[src/rtl/radix_r_mul_seq_pkg.sv]
`default_nettype none
// ============================================================================
// Module   : radix_r_mul_seq_pkg
// Function : Shared definitions for the radix-4 sequential multiplier:
//            default operand width, default fraction bits and FSM encoding.
// Revision : 1.0 - initial release
// ============================================================================
package radix_r_mul_seq_pkg;

    localparam int DEFAULT_WIDTH = 32;
    localparam int DEFAULT_SCALE = 17;

    typedef enum logic [1:0] {
        ST_IDLE   = 2'd0,
        ST_ITER   = 2'd1,
        ST_FINISH = 2'd2
    } state_t;

endpackage
`default_nettype wire

[src/rtl/mux_4_to_1_param.sv]
`default_nettype none
// ============================================================================
// Module   : mux_4_to_1_param
// Function : Parameterised-width 4:1 multiplexer, 2-bit select. Used to pick
//            the radix-4 partial product {0, |A|, 2|A|, 3|A|}.
// Revision : 1.0 - initial release
// ============================================================================
module mux_4_to_1_param
    import radix_r_mul_seq_pkg::*;
#(
    parameter int WIDTH = DEFAULT_WIDTH + 2
)(
    input  logic [WIDTH-1:0] i_d0,
    input  logic [WIDTH-1:0] i_d1,
    input  logic [WIDTH-1:0] i_d2,
    input  logic [WIDTH-1:0] i_d3,
    input  logic [1:0]       i_sel,
    output logic [WIDTH-1:0] o_y
);

    // Pure selection: route the input chosen by the current digit
    always_comb begin
        o_y = i_d0;
        case (i_sel)
            2'd0:    o_y = i_d0;
            2'd1:    o_y = i_d1;
            2'd2:    o_y = i_d2;
            2'd3:    o_y = i_d3;
            default: o_y = i_d0;
        endcase
    end

endmodule
`default_nettype wire

[src/rtl/radix_r_mul_seq.sv]
`default_nettype none
// ============================================================================
// Module   : radix_r_mul_seq
// Function : Sequential radix-4 sign/magnitude multiplier. One 2-bit digit of
//            |B| is consumed per cycle; the optional fixed-point right shift
//            and sign restoration happen in a single FINISH cycle.
// Revision : 1.0 - initial release
// ============================================================================
module radix_r_mul_seq
    import radix_r_mul_seq_pkg::*;
#(
    parameter int WIDTH = DEFAULT_WIDTH,
    parameter int SCALE = DEFAULT_SCALE
)(
    input  logic                 Clock,
    input  logic                 Reset,
    input  logic                 iInputReady,
    input  logic [WIDTH-1:0]     A,
    input  logic [WIDTH-1:0]     B,
    input  logic                 iSigned,
    input  logic                 iUnscaled,
    output logic [2*WIDTH-1:0]   R,
    output logic                 OutputReady,
    output logic                 oBusy
);

    localparam int PROD_W = 2 * WIDTH;
    localparam int SEL_W  = WIDTH + 2;
    localparam int CNT_W  = $clog2(WIDTH / 2);
    localparam logic [CNT_W-1:0] LAST_DIGIT = CNT_W'(WIDTH / 2 - 1);

    state_t              state_q, state_d;
    logic [WIDTH-1:0]    a_q, a_d;
    logic [SEL_W-1:0]    a3_q, a3_d;
    logic [WIDTH-1:0]    b_q, b_d;
    logic [PROD_W-1:0]   acc_q, acc_d;
    logic [CNT_W-1:0]    cnt_q, cnt_d;
    logic                sign_q, sign_d;
    logic                unscaled_q, unscaled_d;
    logic [PROD_W-1:0]   r_q, r_d;
    logic                ready_q, ready_d;

    logic [WIDTH-1:0]    w_a_mag;
    logic [WIDTH-1:0]    w_b_mag;
    logic [1:0]          w_digit;
    logic [SEL_W-1:0]    w_sel;
    logic [PROD_W-1:0]   w_addend;
    logic [PROD_W-1:0]   w_prod;

    // Operand magnitudes; negating -2^(W-1) wraps back to 2^(W-1) unsigned
    always_comb begin
        w_a_mag = (iSigned && A[WIDTH-1]) ? (~A + 1'b1) : A;
        w_b_mag = (iSigned && B[WIDTH-1]) ? (~B + 1'b1) : B;
    end

    assign w_digit = b_q[{cnt_q, 1'b0} +: 2];

    mux_4_to_1_param #(
        .WIDTH (SEL_W)
    ) u_digit_mux (
        .i_d0  ({SEL_W{1'b0}}),
        .i_d1  ({2'b00, a_q}),
        .i_d2  ({1'b0, a_q, 1'b0}),
        .i_d3  (a3_q),
        .i_sel (w_digit),
        .o_y   (w_sel)
    );

    // Partial product aligned to the weight of the current digit
    always_comb begin
        w_addend = {{(PROD_W - SEL_W){1'b0}}, w_sel} << {cnt_q, 1'b0};
        w_prod   = unscaled_q ? acc_q : (acc_q >> SCALE);
    end

    // Next-state and datapath updates; everything holds unless the state acts
    always_comb begin
        state_d    = state_q;
        a_d        = a_q;
        a3_d       = a3_q;
        b_d        = b_q;
        acc_d      = acc_q;
        cnt_d      = cnt_q;
        sign_d     = sign_q;
        unscaled_d = unscaled_q;
        r_d        = r_q;
        ready_d    = 1'b0;
        case (state_q)
            ST_IDLE: begin
                if (iInputReady) begin
                    a_d        = w_a_mag;
                    a3_d       = {2'b00, w_a_mag} + {1'b0, w_a_mag, 1'b0};
                    b_d        = w_b_mag;
                    sign_d     = (A[WIDTH-1] ^ B[WIDTH-1]) & iSigned;
                    unscaled_d = iUnscaled;
                    acc_d      = '0;
                    cnt_d      = '0;
                    state_d    = ST_ITER;
                end
            end
            ST_ITER: begin
                acc_d = acc_q + w_addend;
                cnt_d = cnt_q + 1'b1;
                if (cnt_q == LAST_DIGIT) begin
                    state_d = ST_FINISH;
                end
            end
            ST_FINISH: begin
                r_d     = sign_q ? (~w_prod + 1'b1) : w_prod;
                ready_d = 1'b1;
                state_d = ST_IDLE;
            end
            default: begin
                state_d = ST_IDLE;
            end
        endcase
    end

    // State register with asynchronous clear
    always_ff @(posedge Clock or posedge Reset) begin
        if (Reset) begin
            state_q    <= ST_IDLE;
            a_q        <= '0;
            a3_q       <= '0;
            b_q        <= '0;
            acc_q      <= '0;
            cnt_q      <= '0;
            sign_q     <= 1'b0;
            unscaled_q <= 1'b0;
            r_q        <= '0;
            ready_q    <= 1'b0;
        end else begin
            state_q    <= state_d;
            a_q        <= a_d;
            a3_q       <= a3_d;
            b_q        <= b_d;
            acc_q      <= acc_d;
            cnt_q      <= cnt_d;
            sign_q     <= sign_d;
            unscaled_q <= unscaled_d;
            r_q        <= r_d;
            ready_q    <= ready_d;
        end
    end

    assign R           = r_q;
    assign OutputReady = ready_q;
    assign oBusy       = (state_q != ST_IDLE);

endmodule
`default_nettype wire

[config.mk]
export PLATFORM = asap7
export DESIGN_NAME = radix_r_mul_seq
export DESIGN_NICKNAME = d
export VERILOG_FILES = /design/src/rtl/radix_r_mul_seq_pkg.sv /design/src/rtl/mux_4_to_1_param.sv /design/src/rtl/radix_r_mul_seq.sv
export SDC_FILE = /design/constraint.sdc
export NUM_CORES = 1
export LEC_CHECK = 0
export BUFFER_PORTS_ARGS = -buffer_cell BUFx2_ASAP7_75t_R
export CAP_MARGIN = 20
export CORE_ASPECT_RATIO = 1.2
export CORE_MARGIN = 2.5
export CORE_UTILIZATION = 55
export CORNER = TC
export DETAILED_ROUTE_END_ITERATION = 6
export GPL_ROUTABILITY_DRIVEN = 0
export PLACE_DENSITY = 0.81
export SETUP_SLACK_MARGIN = 50.0
export SYNTH_ARGS = -nofsm -noshare
export SYNTH_HDL_FRONTEND = slang
export SYNTH_SLANG_ARGS = --single-unit
[constraint.sdc]
# times in ps, capacitances in fF
create_clock -name Clock -period 1390 [get_ports Clock]
set_input_delay 69.5 -clock Clock [delete_from_list [all_inputs] [get_ports Clock]]
set_output_delay 69.5 -clock Clock [all_outputs]
set_load 3 [all_outputs]
# Yosys cells after proc, flatten, opt, wreduce, memory -nomap -nowiden
# Cells that the tools add are included.
word_totals:
  regBits: 235
  in_bits: 69
  output_inout_bits: 66
  word_cells: 53
op_classes:
  add_sub_neg: 6
  eq_ne: 8
  shift: 2
  mux: 13
  bitwise: 5
  n_reduce_logical: 9
op_table:
  columns: ["cell", "n"]
  rows:
  - ["$mux 64", 3]
  - ["$pmux 34 s4", 1]
  - ["$pmux 64 s2", 1]
  - ["$add 32x1->32 const B", 2]
  - ["$add 64x1->64 const B", 1]
  - ["$add 64x64->64", 1]
  - ["$mux 32", 2]
  - ["$not 32->32", 2]
  - ["$not 64->64", 1]
  - ["$shl 34x5->64", 1]
  - ["$add 32x33->34", 1]
  - ["$shiftx 32x6->2", 1]
  - ["$pmux 4 s2", 1]
  - ["$eq 2x2->1 const B", 3]
  - ["$reduce_and 2->1", 3]
  - ["$add 4x1->4 const B", 1]
  - ["$eq 2x1->1 const B", 2]
  - ["$eq 4x4->1 const B", 1]
  - ["$logic_not 2->1", 2]
  - ["$mux 2", 2]
  - ["$mux 4", 1]
  - ["$ne 2x2->1 const B", 2]
  - ["$pmux 2 s2", 1]
  - ["$reduce_bool 2->1", 2]
  - ["4 further kinds", 5]

# Depth between registers and ports, before layout
# Gate-level depths: netlist (run 1).
logic_depth:
  word_depth: 6
  ltp_mapped: 24

# Cells and area by module
# From an unflattened synthesis (run 1), not the netlist that was laid out.
unflattened:
  cells_unflattened: 3600
  area_unflattened_um2: 424.628
modules_own_cells:
  columns: ["mod", "instances", "cells_per_inst", "area_each_um2", "seq_area_each_um2"]
  rows:
  - ["radix_r_mul_seq", 1, 3340, 399.725, 88.705]
  - ["mux_4_to_1_param", 1, 260, 24.903, 0.000]

# Worst setup path after synthesis (run 1)
# No wires, ideal clock.
synth_timing:
  path_kind: "register to register"
  startpoint: "reg cnt_q[1]"
  endpoint: "reg acc_q[58]"
  setup_time_ps: 27.8
  arrival_ps: 762.6
  t_required_ps: 1362.2
  slack_ps: 599.6
  path_stages_with_launch: 23
  period_less_slack_ps: 790.4
  cell_sequence: "DFFASRHQNx1 > BUFx6f > BUFx12f > OA211x2 > OR4x1 > AOI22x1 > BUFx3 > BUFx6f > OA31x2 > AND3x1 > OA31x2 > AO21x1 > XNOR2x2 > OR5x1 > OA221x2 > AO21x1 > OA21x2 > OA21x2 > OR4x1 > OA211x2 > XOR2x2 > OA21x2 > OAI21x1"
synth_via:
  elab_chain_len: 6
  word_cells_on_any_way: 9
  classes_between: "add/sub: 1; eq/ne: 3; shift: 2; mux: 2; reduce/logical: 1"
synth_lines:
  columns: ["element", "line", "source"]
  rows:
  - ["from (decl)", "radix_r_mul_seq.sv:37", "logic [CNT_W-1:0] cnt_q, cnt_d;"]
  - ["from (signal assigned)", "radix_r_mul_seq.sv:137", "cnt_q <= cnt_d;"]
  - ["$shiftx 32x6->2", "radix_r_mul_seq.sv:56", "assign w_digit = b_q[{cnt_q, 1'b0} +: 2];"]
  - ["$eq 2x2->1, or another cell as far along", "mux_4_to_1_param.sv:24", "case (i_sel)"]
  - ["$pmux 34 s4", "mux_4_to_1_param.sv:24", null]
  - ["$shl 34x5->64 *", "radix_r_mul_seq.sv:71", "w_addend = {{(PROD_W - SEL_W){1'b0}}, w_sel} << {cnt_q, 1'b0};"]
  - ["$add 64x64->64 *", "radix_r_mul_seq.sv:101", "acc_d = acc_q + w_addend;"]
  - ["$pmux 64 s2 *", "radix_r_mul_seq.sv:87", "case (state_q)"]
  - ["to (signal assigned)", "radix_r_mul_seq.sv:125", "acc_q <= '0;"]
  - ["to (signal assigned)", "radix_r_mul_seq.sv:136", "acc_q <= acc_d;"]
  - ["to (decl)", "radix_r_mul_seq.sv:36", "logic [PROD_W-1:0] acc_q, acc_d;"]
# Mark *: on every way between the ends. The rest lies on a longest branch, timed or not.
# A chain may end at the register's enable or synchronous reset.

# Worst setup path after layout (run 1)
# Same ends and word-level chain as after synthesis.

==> metrics.txt, run 1 <==
Routed M2 length=3.05 mm; M3 WL=4.81 mm; startpoint types=register; hpwl dp=7.55 mm; first-pass GRT wire length=14.3 mm; worst-margin pin slew=262 ps; area delta synth->final=4.81%; final wirelength=9.46 mm; Netlist cell types=49; Die Span X=29.1 µm; CP endpoint kind=register; CTS tree=built; Syn. warnings=1; CP required=1454 ps; Async S/R FF share, synth=100%; most frequent cell after synthesis=AO21x1; post-CTS resize count=0; DRC violations left=0; kind of critical path=reg2reg; max-slew violations=0; H-tree Lvls=1; Initial Util=55.7%; clk slew on worst S/H paths=18 ps; setup_tns=0 ps; Boundary Pins=135; Peak Freq=886 MHz; post-synth top area share=23.1%; min cycle time layout=1129 ps; clock skew=10.9 ps; Num Clock Sinks=234; pin count of the biggest net entering global routing=89; vias in the first global route=26.4k; Syn Inst Count=2992; Hold WC Path Type=in2reg; Longest Clk Path Bufs=3; Die Y-Extent=33.9 µm; worst skew pair latency=91 ps; DR iter-0 viols=921; Synth Flop Type=DFFASRHQNx1; Area contributors post-synth=DFFASRHQNx1, OA21x2, AO21x1; ratio of cells with drive above 1 in the final layout=41.4%; mean post-synth cell area=0.128 µm²; Total Routing Usage GR=10.9%; root buffer selected by CTS=BUFx8; Synth Cell Area=383 µm²; Final Cycle Share=81.2%; global route overflow=0; Die ar.=987 µm²; antenna cells=0; First-pass DRT Iterations=4; Post-synth top cells=AO21x1, OA21x2, DFFASRHQNx1; Port Buffers=134; DR vias/cell=8.74; number of synthesized register bits=234; via count=29.8k; leading area contributor after synthesis=DFFASRHQNx1; Max-Cap Viols=0; CTS buffer count=14; worst-path maximum fanout=30; Layout Nets=3256; RSZ-0062 raised after global routing=no; M4 wire length=974 µm; Avg WL per Cell=2.78 µm; core footprint=688 µm²; normalized max-slew margin=18.0%; Site Rows=106; ANT nets after route=0; status=completed; final count of negative-setup-slack endpoints=0; Fin. Hold Viols=0; CP Data Arrival Time=1193 ps; sequential area share after synthesis=23.1%
-- logic make-up (layout without fill, tap and decap cells) --
| logic type | Yosys count | in the layout | share of synthesized area, % |
|---|---|---|---|
| xor gates and xnor gates | 266 | 266 | 11.2 |
| adders and majority gates | 49 | 49 | 1.68 |
| other | 1 | 234 | 0.0114 |
| AOI/OAI and AO/OA | 1112 | 1112 | 35.6 |
| DFF | 234 | 234 | 23.1 |
| buffers and inverters | 406 | 376 | 6.53 |
| and+or+nand+nor | 924 | 924 | 21.9 |
-- worst max-delay path, cell delays in order (launching register included) --
cell and delay, ps:
DFFASRHQNx1 141, INVx2 87, AND3x1 37, OR4x1 87
AOI22x1 137, BUFx3 63, OR3x1 31, AND4x1 53
OA33x2 40, AOI211x1 31, OR4x1 56, OR5x1 47
OA221x2 38, AO21x1 34, OA21x2 34, OA21x2 30
OR4x1 33, OA211x2 36, XOR2x2 30, OA21x2 25
OAI21x1 12
-- placed cells by master (no fill, tap or decap), types with 81 or more instances in the layout --
master	Yosys	layout
NAND2x1	134	134
TIEHIx1	1	234
XOR2x2	99	99
BUFx2	191	136
AND2x2	148	148
DFFASRHQNx1	234	234
OR3x1	170	170
AO21x1	321	321
XNOR2x2	160	160
OA21x2	305	305
INVx1	192	188
OA31x2	81	81
AND3x1	121	121
OR2x2	144	144
-- stage by stage --
| stage | util [%] | instance area (µm²) | worst slack, ps | hold slack (ps) | std cells |
|---|---|---|---|---|---|
| 2_1_floorplan | - | 394 | 600 | 55.1 | 3225 |
| 3_3_place_gp | 57.5 | 395 | 303 | 58.4 | 3381 |
| 3_5_place_dp | 57.5 | 395 | 288 | 58.3 | 3381 |
| 4_1_cts | 58.4 | 402 | 279 | 0.876 | 3407 |
| 5_1_grt | 58.4 | 402 | 240 | 1.77 | 3407 |
| 6_report | 58.4 | 402 | 261 | 8.44 | 3407 |
-- state kept, by name, indices dropped and copies added (netlist names), 2 cells and up --
signal and count:
cnt_q 4, a_q 32, a3_q 33, R 64, state_q 2, acc_q 64, b_q 32
-- what timing repair did --
| item | CTS | global route |
|---|---|---|
| setup buffers | 0 | 0 |
| hold buffers | 2 | 0 |
| hold endpoints to repair | 2 | 0 |
-- routing by layer --
| metal | share of wire, % | track usage [%] | up-vias |
|---|---|---|---|
| M1 | - | - | 10900 |
| M2 | 32 | 22.7 | 16300 |
| M3 | 51 | 23.6 | 2207 |
| M4 | 10 | 2.18 | 310 |
| M5 | 6.3 | 4.41 | 10 |
| M6 | 0.074 | 0 | 4 |
| M7 | 0.21 | 0.203 | - |
-- final timing paths --
path | start | end | slack, ps | cells after the start
hold reg to reg | b_q[31] | b_q[31] | 57 | 1
min in group asynchronous | Reset | unscaled_q | 18 | 2
setup reg to reg | cnt_q[1] | acc_q[58] | 261 | 20
hold / removal | B[0] | b_q[0] | 8 | 2
setup / recovery | cnt_q[1] | acc_q[58] | 261 | 20
max in group asynchronous | Reset | acc_q[9] | 1154 | 3
-- cell type report --
type	instances	area [µm²]
clock buffers	16	4.46
clock inverters	8	1.97
fillers	3470	286
inverters	192	8.49
multi-input cells	2351	270
flip-flops and latches	234	88.7
well taps	212	6.18
tie cells	234	10.2
repair buffers	160	12.2
Power of run 1 is left out: the tool's default activity adds up to more than one toggle a clock period on the data nets, which glitch-free logic cannot reach.
==> run 2, diff against run 1 <==
--- a/config.mk
+++ b/config.mk
@@ -13,7 +13,7 @@
 export CORNER = TC
 export DETAILED_ROUTE_END_ITERATION = 6
 export GPL_ROUTABILITY_DRIVEN = 0
-export PLACE_DENSITY = 0.81
+export PLACE_DENSITY = 0.83
 export SETUP_SLACK_MARGIN = 50.0
 export SYNTH_ARGS = -nofsm -noshare
 export SYNTH_HDL_FRONTEND = slang
==> constraint.sdc (replaced) <==
# times in ps, capacitances in fF
create_clock -name Clock -period 950 [get_ports Clock]
set_input_delay 47.5 -clock Clock [delete_from_list [all_inputs] [get_ports Clock]]
set_output_delay 47.5 -clock Clock [all_outputs]
set_load 3 [all_outputs]
==> run 2 against run 1 <==
Net effect:
- critical path depth up 2
- die area unchanged
- utilization up 0.47 points
- maximum frequency up 28%
- first-iteration DRC count up 0.22%
- clock skew up 0.81 ps
- global-route usage down 0.21 points
- critical path type unchanged
- critical endpoint unchanged
- largest cell class unchanged
- highest routed layer unchanged
==> metrics.txt, run 2 (synthesized netlist as in run 1, its figures left out) <==
kind of critical path=reg2reg; final count of negative-setup-slack endpoints=0; Peak Freq=1140 MHz; DR vias/cell=8.57; Multi-input gate area=270 µm²; Final Non-Filler Cells=3453; Boundary Pins=135; Hold WC Path Type=in2reg; CP endpoint kind=register; Max-Cap Viols=0; root buffer selected by CTS=BUFx8; worst-margin pin slew=269 ps; Port Buffers=134; global route overflow=0; commonest non-fill, non-tap cell in the layout=AO21x1; final wirelength=9.26 mm; fin util=58.9%; RSZ-0062 raised after global routing=no; CTS buffer count=14; register area=88.7 µm²; cell area after layout=405 µm²; dpl cells=3398; H-tree Lvls=1; Routed M2 length=3.10 mm; area delta synth->final=5.65%; M3 WL=4.68 mm; Layout Nets=3302; CP Launch Point=cnt_q[1]; First-pass DRT Iterations=4; status=completed; Die ar.=987 µm²; via count=29.6k; Site Rows=106; Die Y-Extent=33.9 µm; first-pass GRT wire length=14.0 mm; CP Data Arrival Time=945 ps; pin count of the biggest net entering global routing=121; worst-path maximum fanout=44; Initial Util=55.7%; setup_tns=0 ps; clk slew on worst S/H paths=18 ps; vias in the first global route=25.7k; hpwl dp=7.30 mm; core footprint=688 µm²; Num Clock Sinks=234; max-slew violations=0; dpl cell area=397 µm²; ratio of cells with drive above 1 in the final layout=42.3%; Fin. Hold Viols=0; antenna cells=0; worst r2r src=cnt_q[1]; min-delay src=B[15]; min cycle time layout=880 ps; startpoint types=register; CP required=1016 ps; M4 wire length=976 µm; CTS tree=built; Avg WL per Cell=2.68 µm; number of fillers in the final layout=3569; Die Span X=29.1 µm; DRC violations left=0; worst skew pair latency=91 ps; Total Routing Usage GR=10.7%; DR iter-0 viols=923; Final Cycle Share=92.6%; normalized max-slew margin=16.0%; most frequent cells in the layout=AO21x1, OA21x2, DFFASRHQNx1, TIEHIx1, INVx1; ANT nets after route=0; clock skew=11.7 ps; Longest Clk Path Bufs=3
run 2: path summary, 6_finish.rpt:
| path | cells after the start | endpoint | slack [ps] |
|---|---|---|---|
| worst max-delay path | 22 | acc_q[58] | 70 |
| worst min-delay path | 3 | b_q[15] | 6 |
| worst max register to register | 22 | acc_q[58] | 70 |
| worst min register to register | 1 | R[59] | 58 |
| max in group asynchronous | 5 | a3_q[32] | 759 |
| min in group asynchronous | 4 | acc_q[53] | 14 |
run 2: cell type report:
cell class	count	area share [%]
Inverter	192	2.10
Tap cell	212	1.53
Timing Repair Buffer	206	4.02
Tie cell	234	2.53
Clock inverter	9	0.324
Clock buffer	15	1.04
Multi-Input combinational cell	2351	66.6
Sequential cell	234	21.9
run 2: per-stage QoR:
stage	setup slack [ps]	hold WS (ps)
2_1_floorplan	160	55.1
3_3_place_gp	74.0	57.2
3_5_place_dp	66.2	58.4
4_1_cts	61.7	0.354
5_1_grt	55.8	0.543
6_report	70.4	6.38
run 2: layer usage:
layer | GRT usage (%) | vias up | share of wire [%]
M1 | - | 11000 | -
M3 | 22.9 | 2096 | 51
M6 | 0.129 | 12 | 0.12
M7 | 0.625 | - | 0.43
M5 | 3.37 | 14 | 4.9
M2 | 23.1 | 16200 | 33
M4 | 2.04 | 262 | 11
run 2: worst max-delay path: stages (launching register included):
cell and delay [ps]:
DFFASRHQNx1 66, BUFx6f 38, OR2x2 44, NOR2x1 17, OA31x2 32, BUFx3 36
AOI22x1 26, BUFx6f 37, OR3x1 43, AO32x1 39, AO22x1 41, OR4x1 62
XNOR2x1 35, OR4x1 41, OA211x2 32, AO21x1 34, OA21x2 34, OA21x2 31
OR4x1 33, OA211x2 36, XOR2x2 30, OA21x2 25, OAI21x1 12
run 2: what timing repair did:
item                                    CTS  global route
endpoints found under the hold margin    82             1
setup buffers                             0             3
endpoints found under the setup margin    0             9
gates resized for setup                   0             0
hold buffers                             27             1
Power of run 2 is left out for the same reason.
==> run 3, diff against run 2 <==
--- a/config.mk
+++ b/config.mk
@@ -9,11 +9,13 @@
 export CAP_MARGIN = 20
 export CORE_ASPECT_RATIO = 1.2
 export CORE_MARGIN = 2.5
-export CORE_UTILIZATION = 55
+export CORE_UTILIZATION = 30
 export CORNER = TC
 export DETAILED_ROUTE_END_ITERATION = 6
 export GPL_ROUTABILITY_DRIVEN = 0
-export PLACE_DENSITY = 0.83
+export GPL_TIMING_DRIVEN = 0
+export HOLD_SLACK_MARGIN = 6.0
+export PLACE_DENSITY = 0.55
 export SETUP_SLACK_MARGIN = 50.0
 export SYNTH_ARGS = -nofsm -noshare
 export SYNTH_HDL_FRONTEND = slang
==> run 3 against run 2 <==
Net effect:
- critical path depth grew 1
- critical path type unchanged
- sequential cell count stayed put
- maximum frequency down 0.28%
- non-clock buffer count increased by 193
- worst setup slack got worse by 2.5 ps
- global-route usage down 2.5 points
- highest routed layer is now M6
- first-iteration DRC count down 20%
==> metrics.txt, run 3 (synthesized netlist as in run 1, its figures left out) <==
M3 WL=6.28 mm; worst-margin pin slew=118 ps; Worst Setup Slack, final=67.9 ps; Port Buffers=132; vias in the first global route=27.1k; RSZ-0062 raised after global routing=no; Avg WL per Cell=3.16 µm; first-pass GRT wire length=17.1 mm; pre-CTS setup slack=32.4 ps; worst skew pair latency=91 ps; core footprint=1270 µm²; Die ar.=1660 µm²; final count of negative-setup-slack endpoints=0; Num Clock Sinks=234; register area=88.7 µm²; Final Non-Filler Cells=3799; Die Span X=37.6 µm; min-delay src=B[3]; CP required=1016 ps; most frequent cells in the layout=BUFx2, AO21x1, OA21x2; ratio of cells with drive above 1 in the final layout=45.6%; Routed M2 length=4.44 mm; CP endpoint kind=register; commonest non-fill, non-tap cell in the layout=BUFx2; area delta synth->final=11.0%; final wirelength=12.0 mm; dpl cells=3723; ANT nets after route=0; r2r endpoint=acc_q[58]; clock skew=8.75 ps; Hold WC Path Type=in2reg; Layout Nets=3497; clk slew on worst S/H paths=18 ps; antenna cells=0; Site Rows=144; highest routed layer=M6; R2R cell count=23; DR vias/cell=8.17; DRC violations left=0; CTS tree=built; Final Cycle Share=92.8%; hpwl dp=9.94 mm; via count=31.1k; number of fillers in the final layout=6370; kind of critical path=reg2reg; setup_tns=0 ps; Peak Freq=1130 MHz; Fin. Hold Viols=0; root buffer selected by CTS=BUFx8; worst setup path endpoint=acc_q[58]; Multi-input gate area=270 µm²; global route overflow=0; worst-path maximum fanout=10; CTS buffer count=16; Total Routing Usage GR=8.23%; Max-Cap Viols=0; normalized max-slew margin=63.2%; CP Data Arrival Time=948 ps; Longest Clk Path Bufs=3; DR iter-0 viols=738; fin util=33.6%; worst r2r src=cnt_q[1]; min cycle time layout=882 ps; H-tree Lvls=1; max-slew violations=0; startpoint types=register; status=completed; M4 wire length=873 µm; CP Launch Point=cnt_q[1]; Initial Util=30.3%; First-pass DRT Iterations=6; Die Y-Extent=44.2 µm; Boundary Pins=135; pin count of the biggest net entering global routing=58; register-to-register setup slack=68 ps
-- run 3: cell types whose count changed in the layout (fill, tap and decap cells not counted), sizes merged --
cell and delta:
BUF +199, CKINVDC -2
-- run 3: worst max-delay path, cell delays in order, from the launching register on --
cell,delay (ps)
DFFASRHQNx1,66
BUFx6f,30
OR2x2,26
BUFx3,26
NOR2x1,14
OA31x2,41
AO22x1,33
BUFx3,30
BUFx6f,28
OR3x1,29
AND4x2,52
OA33x2,38
AOI211x1,33
OR4x1,62
OR5x1,51
OA221x2,40
AO21x1,36
OA21x2,35
OA21x2,32
OR4x1,34
OA211x2,38
XOR2x2,30
OA21x2,25
OAI21x1,13
-- run 3: layout make-up --
cell class | instances | share of cell area, %
tie cells | 234 | 2.40
multi-input cells | 2351 | 63.4
well taps | 361 | 2.47
inverters | 192 | 1.99
clock buffers | 21 | 1.29
clock inverters | 7 | 0.151
flip-flops and latches | 234 | 20.8
repair buffers | 185 | 3.58
plain buffers | 214 | 3.91
-- run 3: what timing repair did --
| item | CTS | global route |
|---|---|---|
| setup buffers | 0 | 4 |
| pin swaps | 0 | 3 |
| setup endpoints to repair | 3 | 5 |
| hold endpoints to repair | 62 | 0 |
| hold buffers | 44 | 0 |
| gates resized for setup | 2 | 4 |
-- run 3: per-layer routing --
layer | track usage (%) | up-vias
M5 | 1.85 | 6
M7 | 0 | -
M2 | 17.5 | 17900
M6 | 0 | 0
M4 | 1.59 | 209
M3 | 18.5 | 1556
M1 | - | 11400
-- run 3: worst min path at each step --
| stage | slack, ps | cells past startpoint | endpoint |
|---|---|---|---|
| after floorplan | 55 | 1 | b_q[31] |
| after global placement | 57 | 1 | b_q[31] |
| after detailed placement | 57 | 1 | b_q[31] |
| after CTS | 6 | 5 | b_q[3] |
| after global routing | 8 | 5 | b_q[28] |
| final | 13 | 5 | b_q[3] |
-- run 3: through the flow --
step / cell area (µm²) / hold slack (ps)
after CTS: 425 / 6.05
after floorplan: 394 / 55.1
final: 426 / 13.0
after detailed placement: 416 / 57.1
after global routing: 426 / 7.65
after global placement: 414 / 57.0
Power of run 3 is left out for the same reason.
